`src/rtl/pc_fetch_unit.sv`:
```
// Instruction fetch stage: PC register, IF/ID pipeline register and a small
// load/fetch/halt controller, with internally synchronized reset release.
module pc_fetch_unit #(
  parameter logic [31:0] RESET_PC  = 32'h00000000,
  parameter logic [31:0] HALT_WORD = 32'hFFFFFFFF
) (
  input  logic        clock,
  input  logic        reset,
  input  logic        programLoaded,
  input  logic [31:0] fullInstruction,
  input  logic        stall,
  input  logic        branchTaken,
  input  logic [31:0] branchTarget,
  input  logic        jumpTaken,
  input  logic [31:0] jumpTarget,
  output logic [31:0] toPC,
  output logic [31:0] IF_ID_instruction,
  output logic [31:0] IF_ID_pcPlus4,
  output logic        IF_ID_valid,
  output logic        halted,
  output logic [31:0] fetchCount
);

  typedef enum logic [1:0] {
    WAIT_LOAD = 2'd0,
    FETCH     = 2'd1,
    HALT      = 2'd2
  } fetch_state_t;

  fetch_state_t state_q, state_d;
  logic [31:0]  pc_q, pc_d;
  logic [31:0]  instr_q, instr_d;
  logic [31:0]  pc4_q, pc4_d;
  logic         valid_q, valid_d;
  logic [31:0]  count_q, count_d;
  logic [31:0]  pc_plus4;
  logic [1:0]   rst_sync_q;
  logic         rst_n_int;

  // Assertion is immediate; release is delayed two clocks so the first state
  // change lands no earlier than the second edge after reset goes high.
  always_ff @(posedge clock or negedge reset) begin
    if (!reset) rst_sync_q <= 2'b00;
    else        rst_sync_q <= {rst_sync_q[0], 1'b1};
  end

  assign rst_n_int = rst_sync_q[1];
  assign pc_plus4  = pc_q + 32'd4;

  always_ff @(posedge clock or negedge rst_n_int) begin
    if (!rst_n_int) begin
      state_q <= WAIT_LOAD;
      pc_q    <= RESET_PC;
      instr_q <= 32'd0;
      pc4_q   <= 32'd0;
      valid_q <= 1'b0;
      count_q <= 32'd0;
    end else begin
      state_q <= state_d;
      pc_q    <= pc_d;
      instr_q <= instr_d;
      pc4_q   <= pc4_d;
      valid_q <= valid_d;
      count_q <= count_d;
    end
  end

  always_comb begin
    state_d = state_q;
    pc_d    = pc_q;
    instr_d = instr_q;
    pc4_d   = pc4_q;
    valid_d = valid_q;
    count_d = count_q;
    case (state_q)
      WAIT_LOAD: begin
        pc_d    = RESET_PC;
        valid_d = 1'b0;
        if (programLoaded) state_d = FETCH;
      end
      FETCH: begin
        // Losing the program outranks everything; redirects outrank halt.
        if (!programLoaded) begin
          state_d = WAIT_LOAD;
          pc_d    = RESET_PC;
          valid_d = 1'b0;
        end else if (branchTaken) begin
          pc_d    = {branchTarget[31:2], 2'b00};
          valid_d = 1'b0;
          instr_d = 32'd0;
        end else if (jumpTaken) begin
          pc_d    = {jumpTarget[31:2], 2'b00};
          valid_d = 1'b0;
          instr_d = 32'd0;
        end else if (stall) begin
          pc_d = pc_q;
        end else if (fullInstruction == HALT_WORD) begin
          state_d = HALT;
          valid_d = 1'b0;
        end else begin
          instr_d = fullInstruction;
          pc4_d   = pc_plus4;
          valid_d = 1'b1;
          pc_d    = pc_plus4;
          if (count_q != 32'hFFFFFFFF) count_d = count_q + 32'd1;
        end
      end
      HALT: begin
        valid_d = 1'b0;
      end
      default: begin
        state_d = WAIT_LOAD;
        pc_d    = RESET_PC;
        valid_d = 1'b0;
      end
    endcase
  end

  assign toPC              = pc_q;
  assign IF_ID_instruction = instr_q;
  assign IF_ID_pcPlus4     = pc4_q;
  assign IF_ID_valid       = valid_q;
  assign halted            = (state_q == HALT);
  assign fetchCount        = count_q;

endmodule

```
`config.mk`:
```
export PLATFORM = ihp-sg13g2
export DESIGN_NAME = pc_fetch_unit
export DESIGN_NICKNAME = d
export VERILOG_FILES = /design/src/rtl/pc_fetch_unit.sv
export SDC_FILE = /design/constraint.sdc
export NUM_CORES = 1
export LEC_CHECK = 0
export ABC_AREA = 1
export BUFFER_PORTS_ARGS = -buffer_cell sg13g2_buf_2
export CAP_MARGIN = 20
export CORE_MARGIN = 30
export CORE_UTILIZATION = 48
export CTS_CLUSTER_SIZE = 4
export DETAILED_ROUTE_END_ITERATION = 8
export HOLD_SLACK_MARGIN = 0.03
export PLACE_DENSITY_LB_ADDON = 0.08
export RECOVER_POWER = 100
export SYNTH_ARGS = -nofsm -noshare
export SYNTH_HDL_FRONTEND = slang
export SYNTH_SLANG_ARGS = --single-unit
```
`constraint.sdc`:
```
create_clock -name clock -period 2.7 [get_ports clock]
set_clock_uncertainty 0.15 [all_clocks]
set_input_delay 0.135 -clock clock [delete_from_list [all_inputs] [get_ports clock]]
set_output_delay 0.135 -clock clock [all_outputs]
set_load 0.03 [all_outputs]
```
==> impl_metrics.yaml, run 1 <==
hold_path:
  holdPathEnd: "rst_sync_q[1]"
  hold_path.class: "flip-flop to flip-flop"
  hold_path.startpoint: "rst_sync_q[0]"
  min_path_cells: 0
placed_design:
  globalplace.congestion: 0.570
  post-place-ws_ns: 0.0151
  place_inst: 1053
  port_buffers: 223
  dp_hpwl_mm: 25.6
global_routing:
  antenna_found_initial: 0
  grt_overflow: 0
  grt_pass1_vias: 6933
  grt_max_degree: 17
  grt_util_all_layers: 0.0902
  grt_pass1_wl_mm: 49.4
clocking:
  cts.sinks: 129
  cts.path.max_buffers: 3
  ctsHtreeMaxLevel: 5
  cts-buffers-inserted: 49
  ctsRootBufferMaster: "buf_8"
  cts_tree: "built"
  clk_pin_slew_ns: 0.03
  clk_latency_ns: 0.37
logic_synthesis:
  ys_ff_latch: 129
  ys_types: 28
  ys_top_cells_by_area: "dfrbpq_1, o21ai_1, nand2_1"
  yosys.area.top_type: "dfrbpq_1"
  synthCells: 784
  yosysSeqAreaShare: 0.510
  synth_area_um2: 12400
  avgSynthCellArea_um2: 15.8
  synth_top_area_frac: 0.510
  yosys_warnings: 1
cells_and_area:
  drive_gt1_frac: 0.206
  instances_no_fill: 1276
  finalNetCount: 1379
  layout_commonest_cell: "buf_1"
  final_cell_mix: "buf_1, buf_2, dfrbpq_1"
  antenna_cells: 0
  syn2layout_area_growth_pct: 48.0
die:
  die_width_um: 221
  die_h_um: 221
  design.core.area_um2: 25500
  die_area_um2: 48700
  initial_core_util: 0.487
  rows: 42
  tapCellCount: 0
  ios: 232
route:
  first_iter_violations: 335
  viasPerCell: 5.62
  drc: 0
  first_pass_iters: 5
  wl_per_cell_um: 28.0
  drtAntennaViolNets: 0
  num_vias: 7175
  wl_mm: 35.7
sta:
  tightestPinTransition_ns: 0.412
  timing.final.crit_share: 1.06
  max_slew_margin: 0.836
  rsz0062_at_grt: "yes"
  drv_fanout: 1
  fmax_ghz: 0.348
  slew_viol_final: 0
  fin_tns_setup_ns: -0.267
  period_needed_ns: 2.88
  hold_viol_final: 0
  setup_slack_ns: -0.175
  setup_viol: 3
status:
  status: "finished with violations"
  violations: "max-fanout violations, negative setup slack"
critical_path:
  startpoint_type: "flip-flop"
  crit_required_ns: 2.41
  reg2reg_slack_ns: -0.07
  cp.arrival_ns: 2.59
  worstSetupEndpointType: "primary output"
  crit_path_max_fanout: 3
  r2r-end: "fetchCount[2]"
  r2r_cells: 17
  r2r-start: "fetchCount[3]"
  critPathKind: "flip-flop to primary output"
power_and_ir_drop:
  power_uw: 7670
  ir_worst_vdd_v: 0.00689
  p_leak_uw: 0.594
  powerDensity_nw_per_um2: 419
flow_run:
  drv_cap: 0
routing by layer:
layer | routed length [um] | GRT usage
Metal2 | 18900 | 0.224
Metal3 | 15300 | 0.143
Metal4 | 1440 | 0.00162
Metal5 | 13 | 0
critical path: stages, from the launching register on:
cell and delay, ns:
dfrbpq_2 0.20, buf_1 0.08, buf_1 0.06, buf_1 0.07, buf_1 0.07, buf_1 0.06, buf_1 0.06, buf_1 0.07
buf_1 0.07, buf_1 0.06, buf_1 0.06, buf_1 0.08, buf_1 0.08, buf_1 0.08, buf_1 0.07, buf_1 0.08
buf_1 0.08, buf_1 0.09, buf_1 0.07, buf_1 0.06, buf_1 0.08, buf_1 0.07, buf_1 0.08, buf_1 0.09
buf_1 0.09, buf_1 0.10, buf_2 0.14
through the flow:
step / area [um^2] / utilization / hold slack (ns)
after floorplan: 12400 / - / 0.0336
after global placement: 14600 / 0.573 / 0.0344
after detailed placement: 14600 / 0.573 / 0.0363
after CTS: 17800 / 0.700 / 0.0396
after global routing: 18300 / 0.720 / 0.0464
final: 18300 / 0.720 / 0.0387
sequential cells by signal, indices dropped and copies added (netlist names):
name,count
state_q,2
toPC,30
IF_ID_valid,1
IF_ID_pcPlus4,30
rst_sync_q,2
IF_ID_instruction,32
fetchCount,32
cells in the mapped netlist (all sizes together):
library cell,instances
xnor2,36
dfrbpq,129
a21oi,38
nor2b,6
inv,110
nor2,22
nand4,14
buf,43
a21o,23
tiehi,1
xor2,2
mux2,22
nand2,127
nand3,45
nand2b,9
nor4,5
tielo,1
nand3b,1
o21ai,120
a22oi,10
and2,5
nor3,15
worst max path at each step:
stage	endpoint	from	depth (start not counted)
floorplan	fetchCount[0]	fetchCount[0]	17
global placement	toPC[28]	toPC[3]	16
detailed placement	toPC[30]	toPC[3]	16
CTS	toPC[30]	toPC[3]	16
global route	fetchCount[0]	fetchCount[0]	26
finish	fetchCount[0]	fetchCount[0]	26
layout make-up:
cell class | instances | area [um^2]
sequential | 129 | 6330
inverter | 110 | 602
fill | 1179 | 7130
clock inverter | 1 | 5.44
multi-input combinational | 500 | 5030
tie | 5 | 36.3
timing repair buffer | 482 | 4820
clock buffer | 49 | 1500
power by group:
part	switching [uW]	total [uW]	internal, uW
clock	713	2470	1750
combinational	1140	1810	666
sequential	175	3400	3220
total	2030	7670	5640
what timing repair did:
action / in CTS / in global routing
hold buffers: 105 / 0
hold endpoints to repair: 67 / 0
setup endpoints to repair: 3 / 51
pin swaps: 1 / 16
resized for setup: 0 / 25
setup buffers: 1 / 67
cell families after synthesis:
| family | count (synthesis) | synth area share |
|---|---|---|
| flip-flops | 129 | 0.510 |
| XOR/XNOR | 38 | 0.0445 |
| multiplexers | 22 | 0.0322 |
| AND/OR/NAND/NOR | 249 | 0.175 |
| other | 2 | 0.00117 |
| AO/OA/AOI/OAI | 191 | 0.148 |
| buffers and inverters | 153 | 0.0888 |
No activity file was read; power rests on OpenSTA's default activity.
==> inputs of run 2 (changes only) <==
--- a/config.mk
+++ b/config.mk
@@ -5,11 +5,10 @@
 export SDC_FILE = /design/constraint.sdc
 export NUM_CORES = 1
 export LEC_CHECK = 0
-export ABC_AREA = 1
 export BUFFER_PORTS_ARGS = -buffer_cell sg13g2_buf_2
 export CAP_MARGIN = 20
 export CORE_MARGIN = 30
-export CORE_UTILIZATION = 48
+export CORE_UTILIZATION = 26
 export CTS_CLUSTER_SIZE = 4
 export DETAILED_ROUTE_END_ITERATION = 8
 export HOLD_SLACK_MARGIN = 0.03
==> run 2 against run 1 <==
Net effect: the flow finishes with violations (max-fanout violations); core utilization down 36 points; routed wire length up 12%; hold slack better by 0.0042 ns; non-clock buffer count down 84; highest routed layer is now Metal4; largest power group unchanged; fmax up 16%; clock power up 2%; global-route usage down 2.3 points.
==> impl_metrics.yaml, run 2 <==
route:
  num_vias: 6619
  wl_per_cell_um: 34.4
  wl_mm: 40.1
  first_iter_violations: 294
  drtAntennaViolNets: 0
  first_pass_iters: 4
  drc: 0
  viasPerCell: 5.69
sta:
  fmax_ghz: 0.405
  max_slew_margin: 0.743
  tightestPinTransition_ns: 0.643
  timing.final.crit_share: 0.914
  hold_viol_final: 0
  setup_slack_ns: 0.231
  period_needed_ns: 2.47
  fin_tns_setup_ns: 0
  rsz0062_at_grt: "no"
  drv_fanout: 1
  whs_ns: 0.0430
  slew_viol_final: 0
  setup_viol: 0
critical_path:
  reg2reg_slack_ns: 0.23
  r2r-end: "toPC[24]"
  cp.arrival_ns: 2.57
  timing.critical_path.from: "toPC[3]"
  crit_required_ns: 2.80
  worstSetupEndpointType: "flip-flop"
  crit_path_max_fanout: 7
  critPathKind: "flip-flop to flip-flop"
  critPathMaxStageDelay_ns: 0.39
  r2r_cells: 8
  startpoint_type: "flip-flop"
  crit_end: "toPC[24]"
  cp_slowest_cell: "nor2_1"
  r2r-start: "toPC[3]"
  cp_cell_sequence: "and4_1 > nand4_1 > nor2_1 > buf_1 > nand4_1 > o21ai_1 > o21ai_1 > dlygate4sd3_1"
die:
  tapCellCount: 0
  design.core.area_um2: 48200
  die_h_um: 280
  die_area_um2: 78500
  die_width_um: 280
  rows: 58
  ios: 232
  initial_core_util: 0.261
logic_synthesis:
  ys_top_cells_by_area: "dfrbpq_1, nand2_1, o21ai_1"
  yosys_warnings: 1
  synth_most_common_cell: "dfrbpq_1"
  synthCells: 775
  ys_types: 36
  synth_top_area_frac: 0.502
  ys_ff_latch: 129
  yosysSeqAreaShare: 0.502
  synth_commonest_cells: "dfrbpq_1, nand2_1, o21ai_1"
  avgSynthCellArea_um2: 16.3
  synth_area_um2: 12600
  yosys.area.top_type: "dfrbpq_1"
  synthFlopType: "dfrbpq_1"
clocking:
  ctsHtreeMaxLevel: 5
  cts.path.max_buffers: 3
  cts_tree: "built"
  cts_repair_resize_count: 0
  clk_latency_ns: 0.37
  clk_pin_slew_ns: 0.03
  ctsRootBufferMaster: "buf_8"
  cts.sinks: 129
  cts-buffers-inserted: 49
cells_and_area:
  stdcell_area_um2: 17400
  syn2layout_area_growth_pct: 37.9
  finalNetCount: 1267
  final_cell_mix: "buf_1, dfrbpq_1, nand2_1"
  layout_commonest_cell: "buf_1"
  final_util: 0.360
  antenna_cells: 0
  drive_gt1_frac: 0.131
flow_run:
  drv_cap: 0
placed_design:
  dp_hpwl_mm: 31.9
  post-place-ws_ns: 0.557
  placed_area_um2: 14500
  globalplace.congestion: 0.579
  port_buffers: 223
global_routing:
  grt_overflow: 0
  grt_max_degree: 17
  grt_pass1_vias: 7344
  grt_pass1_wl_mm: 57.6
  grt_util_all_layers: 0.0671
  antenna_found_initial: 0
status:
  status: "finished with violations"
  violations: "max-fanout violations"
power_and_ir_drop:
  powerDensity_nw_per_um2: 346
  ir_worst_vdd_v: 0.00470
  p_leak_uw: 2.02
hold_path:
  hold_path.class: "flip-flop to flip-flop"
-- run 2: critical path, delay by kind of cell (launching register included) --
kind / cells / cell delay [ns]
compound gates: 2 / 0.20
buf+inv: 2 / 0.57
flops: 1 / 0.27
simple gates: 4 / 1.14
-- run 2: what timing repair did --
item	4_1_cts	5_1_grt
hold endpoints to repair	68	0
setup buffers	0	0
hold buffers	98	0
-- run 2: how the worst min path moves through the flow --
stage	startpoint	end	slack (ns)	cells past startpoint
after floorplan	rst_sync_q[0]	rst_sync_q[1]	0.03	0
after global placement	rst_sync_q[0]	rst_sync_q[1]	0.04	0
after detailed placement	rst_sync_q[0]	rst_sync_q[1]	0.04	0
after CTS	branchTaken	toPC[8]	0.03	5
after global routing	rst_sync_q[0]	rst_sync_q[1]	0.05	0
final	rst_sync_q[0]	rst_sync_q[1]	0.04	0
-- run 2: metal layers --
metal,up-vias,routed length (um),GRT usage
Metal1,3532,-,-
Metal2,3056,20500,0.153
Metal3,31,19400,0.119
Metal4,0,144,0
Metal5,-,0,0
-- run 2: cell type report --
cell class	count	area [um^2]
Multi-Input combinational cell	549	5370
Timing Repair Buffer	398	3950
Clock inverter	1	5.44
Sequential cell	129	6320
Inverter	33	180
Clock buffer	49	1500
Fill cell	3200	30800
Tie cell	5	36.3
-- run 2: stage by stage --
stage / std cells / power, uW
after floorplan: 778 / 3210
after global placement: 1016 / 3490
after detailed placement: 1016 / 3480
after CTS: 1164 / 6110
after global routing: 1164 / 6230
final: 1164 / 6010
-- run 2: report_power, final --
group	switching, uW	internal [uW]	total (uW)
Clock	756	1760	2510
Sequential	73.5	2790	2860
Combinational	391	244	636
-- run 2: cell families (layout without fill, tap and decap cells) --
group                  count (synthesis)  after routing  share of synthesized area
AND/OR/NAND/NOR                      323            323                      0.229
AO/OA/AOI/OAI                        167            167                      0.128
flip-flops                           129            129                      0.502
buffers and inverters                 95            481                     0.0700
XOR/XNOR                              54             54                     0.0622
multiplexers                           5              5                    0.00720
other                                  2              5                    0.00115
==> inputs of run 3 (changes only) <==
--- a/config.mk
+++ b/config.mk
@@ -8,7 +8,7 @@
 export BUFFER_PORTS_ARGS = -buffer_cell sg13g2_buf_2
 export CAP_MARGIN = 20
 export CORE_MARGIN = 30
-export CORE_UTILIZATION = 26
+export CORE_UTILIZATION = 48
 export CTS_CLUSTER_SIZE = 4
 export DETAILED_ROUTE_END_ITERATION = 8
 export HOLD_SLACK_MARGIN = 0.03
==> run 3 against run 2 <==
Net effect: die area shrank 37%; sequential cell count is the same; clock power shrank 2%; total power shrank 0.93%; worst setup slack lost 0.031 ns; cell count shrank 0.52%; critical path depth grew 2; first-iteration DRC count grew 47%; the run still ends with max-fanout violations unresolved; final area shrank 0.43%; clock-buffer cell count is the same; sequential share of layout area grew 0.16 points; via count grew 5.8%.
==> impl_metrics.yaml, run 3 (synthesis gave the netlist of run 2 again) <==
die:
  die_width_um: 222
  die_h_um: 222
  rows: 42
  die_area_um2: 49300
  design.core.area_um2: 25600
  ios: 232
  tapCellCount: 0
  initial_core_util: 0.492
placed_design:
  port_buffers: 223
  dp_hpwl_mm: 27.9
  globalplace.congestion: 0.592
  place_inst: 1012
  placed_area_um2: 14500
sta:
  max_slew_margin: 0.818
  hold_viol_final: 0
  fmax_ghz: 0.400
  slew_viol_final: 0
  whs_ns: 0.0410
  setup_viol: 0
  fin_tns_setup_ns: 0
  tightestPinTransition_ns: 0.455
  timing.final.crit_share: 0.926
  period_needed_ns: 2.50
  rsz0062_at_grt: "no"
  drv_fanout: 1
clocking:
  ctsHoldBuffers: 96
  cts_setup_buffers: 0
  cts.path.max_buffers: 3
  clk_pin_slew_ns: 0.02
  ctsHtreeMaxLevel: 5
  cts.sinks: 129
  cts-buffers-inserted: 49
  cts_tree: "built"
  clk_latency_ns: 0.37
  cts_repair_resize_count: 0
  ctsRootBufferMaster: "buf_8"
cells_and_area:
  layout_commonest_cell: "buf_1"
  instances_no_fill: 1158
  drive_gt1_frac: 0.130
  regArea_um2: 6320
  nFillCells: 1289
  finalNetCount: 1261
  antenna_cells: 0
  stdcell_area_um2: 17300
  syn2layout_area_growth_pct: 37.3
  multi_input_area_um2: 5360
  final_cell_mix: "buf_1, dfrbpq_1, nand2_1"
route:
  wl_mm: 36.0
  first_iter_violations: 432
  drc: 0
  wl_per_cell_um: 31.1
  viasPerCell: 6.05
  num_vias: 7005
  drtAntennaViolNets: 0
  first_pass_iters: 4
power_and_ir_drop:
  ir_worst_vdd_v: 0.00808
  p_leak_uw: 0.647
  powerDensity_nw_per_um2: 344
critical_path:
  worstSetupEndpointType: "flip-flop"
  cp_cell_sequence: "buf_1 > nand4_1 > nor2_2 > buf_1 > nand4_1 > a21oi_1 > a22oi_1 > dlygate4sd3_1 > nand3_1 > dlygate4sd3_1"
  critPathKind: "flip-flop to flip-flop"
  cp.arrival_ns: 2.60
  startpoint_type: "flip-flop"
  crit_path_max_fanout: 8
  cp_slowest_cell: "dlygate4sd3_1"
  critPathMaxStageDelay_ns: 0.41
  crit_required_ns: 2.80
hold_path:
  hold_path.class: "flip-flop to flip-flop"
global_routing:
  grt_pass1_wl_mm: 53.7
  antenna_found_initial: 0
  grt_pass1_vias: 7255
  grt_max_degree: 17
  grt_overflow: 0
  grt_util_all_layers: 0.0965
status:
  status: "finished with violations"
  violations: "max-fanout violations"
flow_run:
  drv_cap: 0
run 3: cell types whose count changed in the layout (fill, tap and decap cells not counted), sizes merged:
cell         before  now
dlygate4sd3      98   96
buf             349  345
run 3: power by group:
part	internal (uW)	switching [uW]
Sequential	2790	73.6
Combinational	241	388
Clock	1750	708
run 3: metal layers:
metal / vias up / GRT usage / wire [um] / share of wire
Metal5: - / 0 / 0 / 0
Metal4: 2 / 0.00347 / 1220 / 0.034
Metal3: 195 / 0.156 / 16500 / 0.46
Metal2: 3286 / 0.235 / 18300 / 0.51
Metal1: 3522 / - / - / -
run 3: metrics by stage:
step	setup slack [ns]	power (uW)	util
after floorplan	0.0296	3210	-
after global placement	0.662	3450	0.565
after detailed placement	0.597	3460	0.565
after CTS	0.245	6010	0.685
after global routing	0.0750	6150	0.675
final	0.200	5950	0.675
run 3: final cells by class:
| cell class | count | area share |
|---|---|---|
| Multi-Input combinational cell | 549 | 0.310 |
| Tie cell | 5 | 0.00210 |
| Clock inverter | 1 | 0.000315 |
| Timing Repair Buffer | 392 | 0.225 |
| Inverter | 33 | 0.0104 |
| Clock buffer | 49 | 0.0870 |
| Sequential cell | 129 | 0.365 |
run 3: worst paths after layout:
path,start,end,slack [ns],cells after the start
min reg2reg,rst_sync_q[0],rst_sync_q[1],0.04,0
max in group asynchronous,rst_sync_q[1],toPC[7],1.31,3
max,toPC[2],toPC[26],0.20,10
min in group asynchronous,reset,rst_sync_q[1],0.17,2
max reg2reg,toPC[2],toPC[26],0.20,10
min,rst_sync_q[0],rst_sync_q[1],0.04,0
run 3: worst max-delay path: cells and delay by family, from the launching register on:
kind | cells | cell delay (ns)
buf+inv | 4 | 1.17
simple gates | 4 | 0.67
compound gates | 2 | 0.22
flops | 1 | 0.17
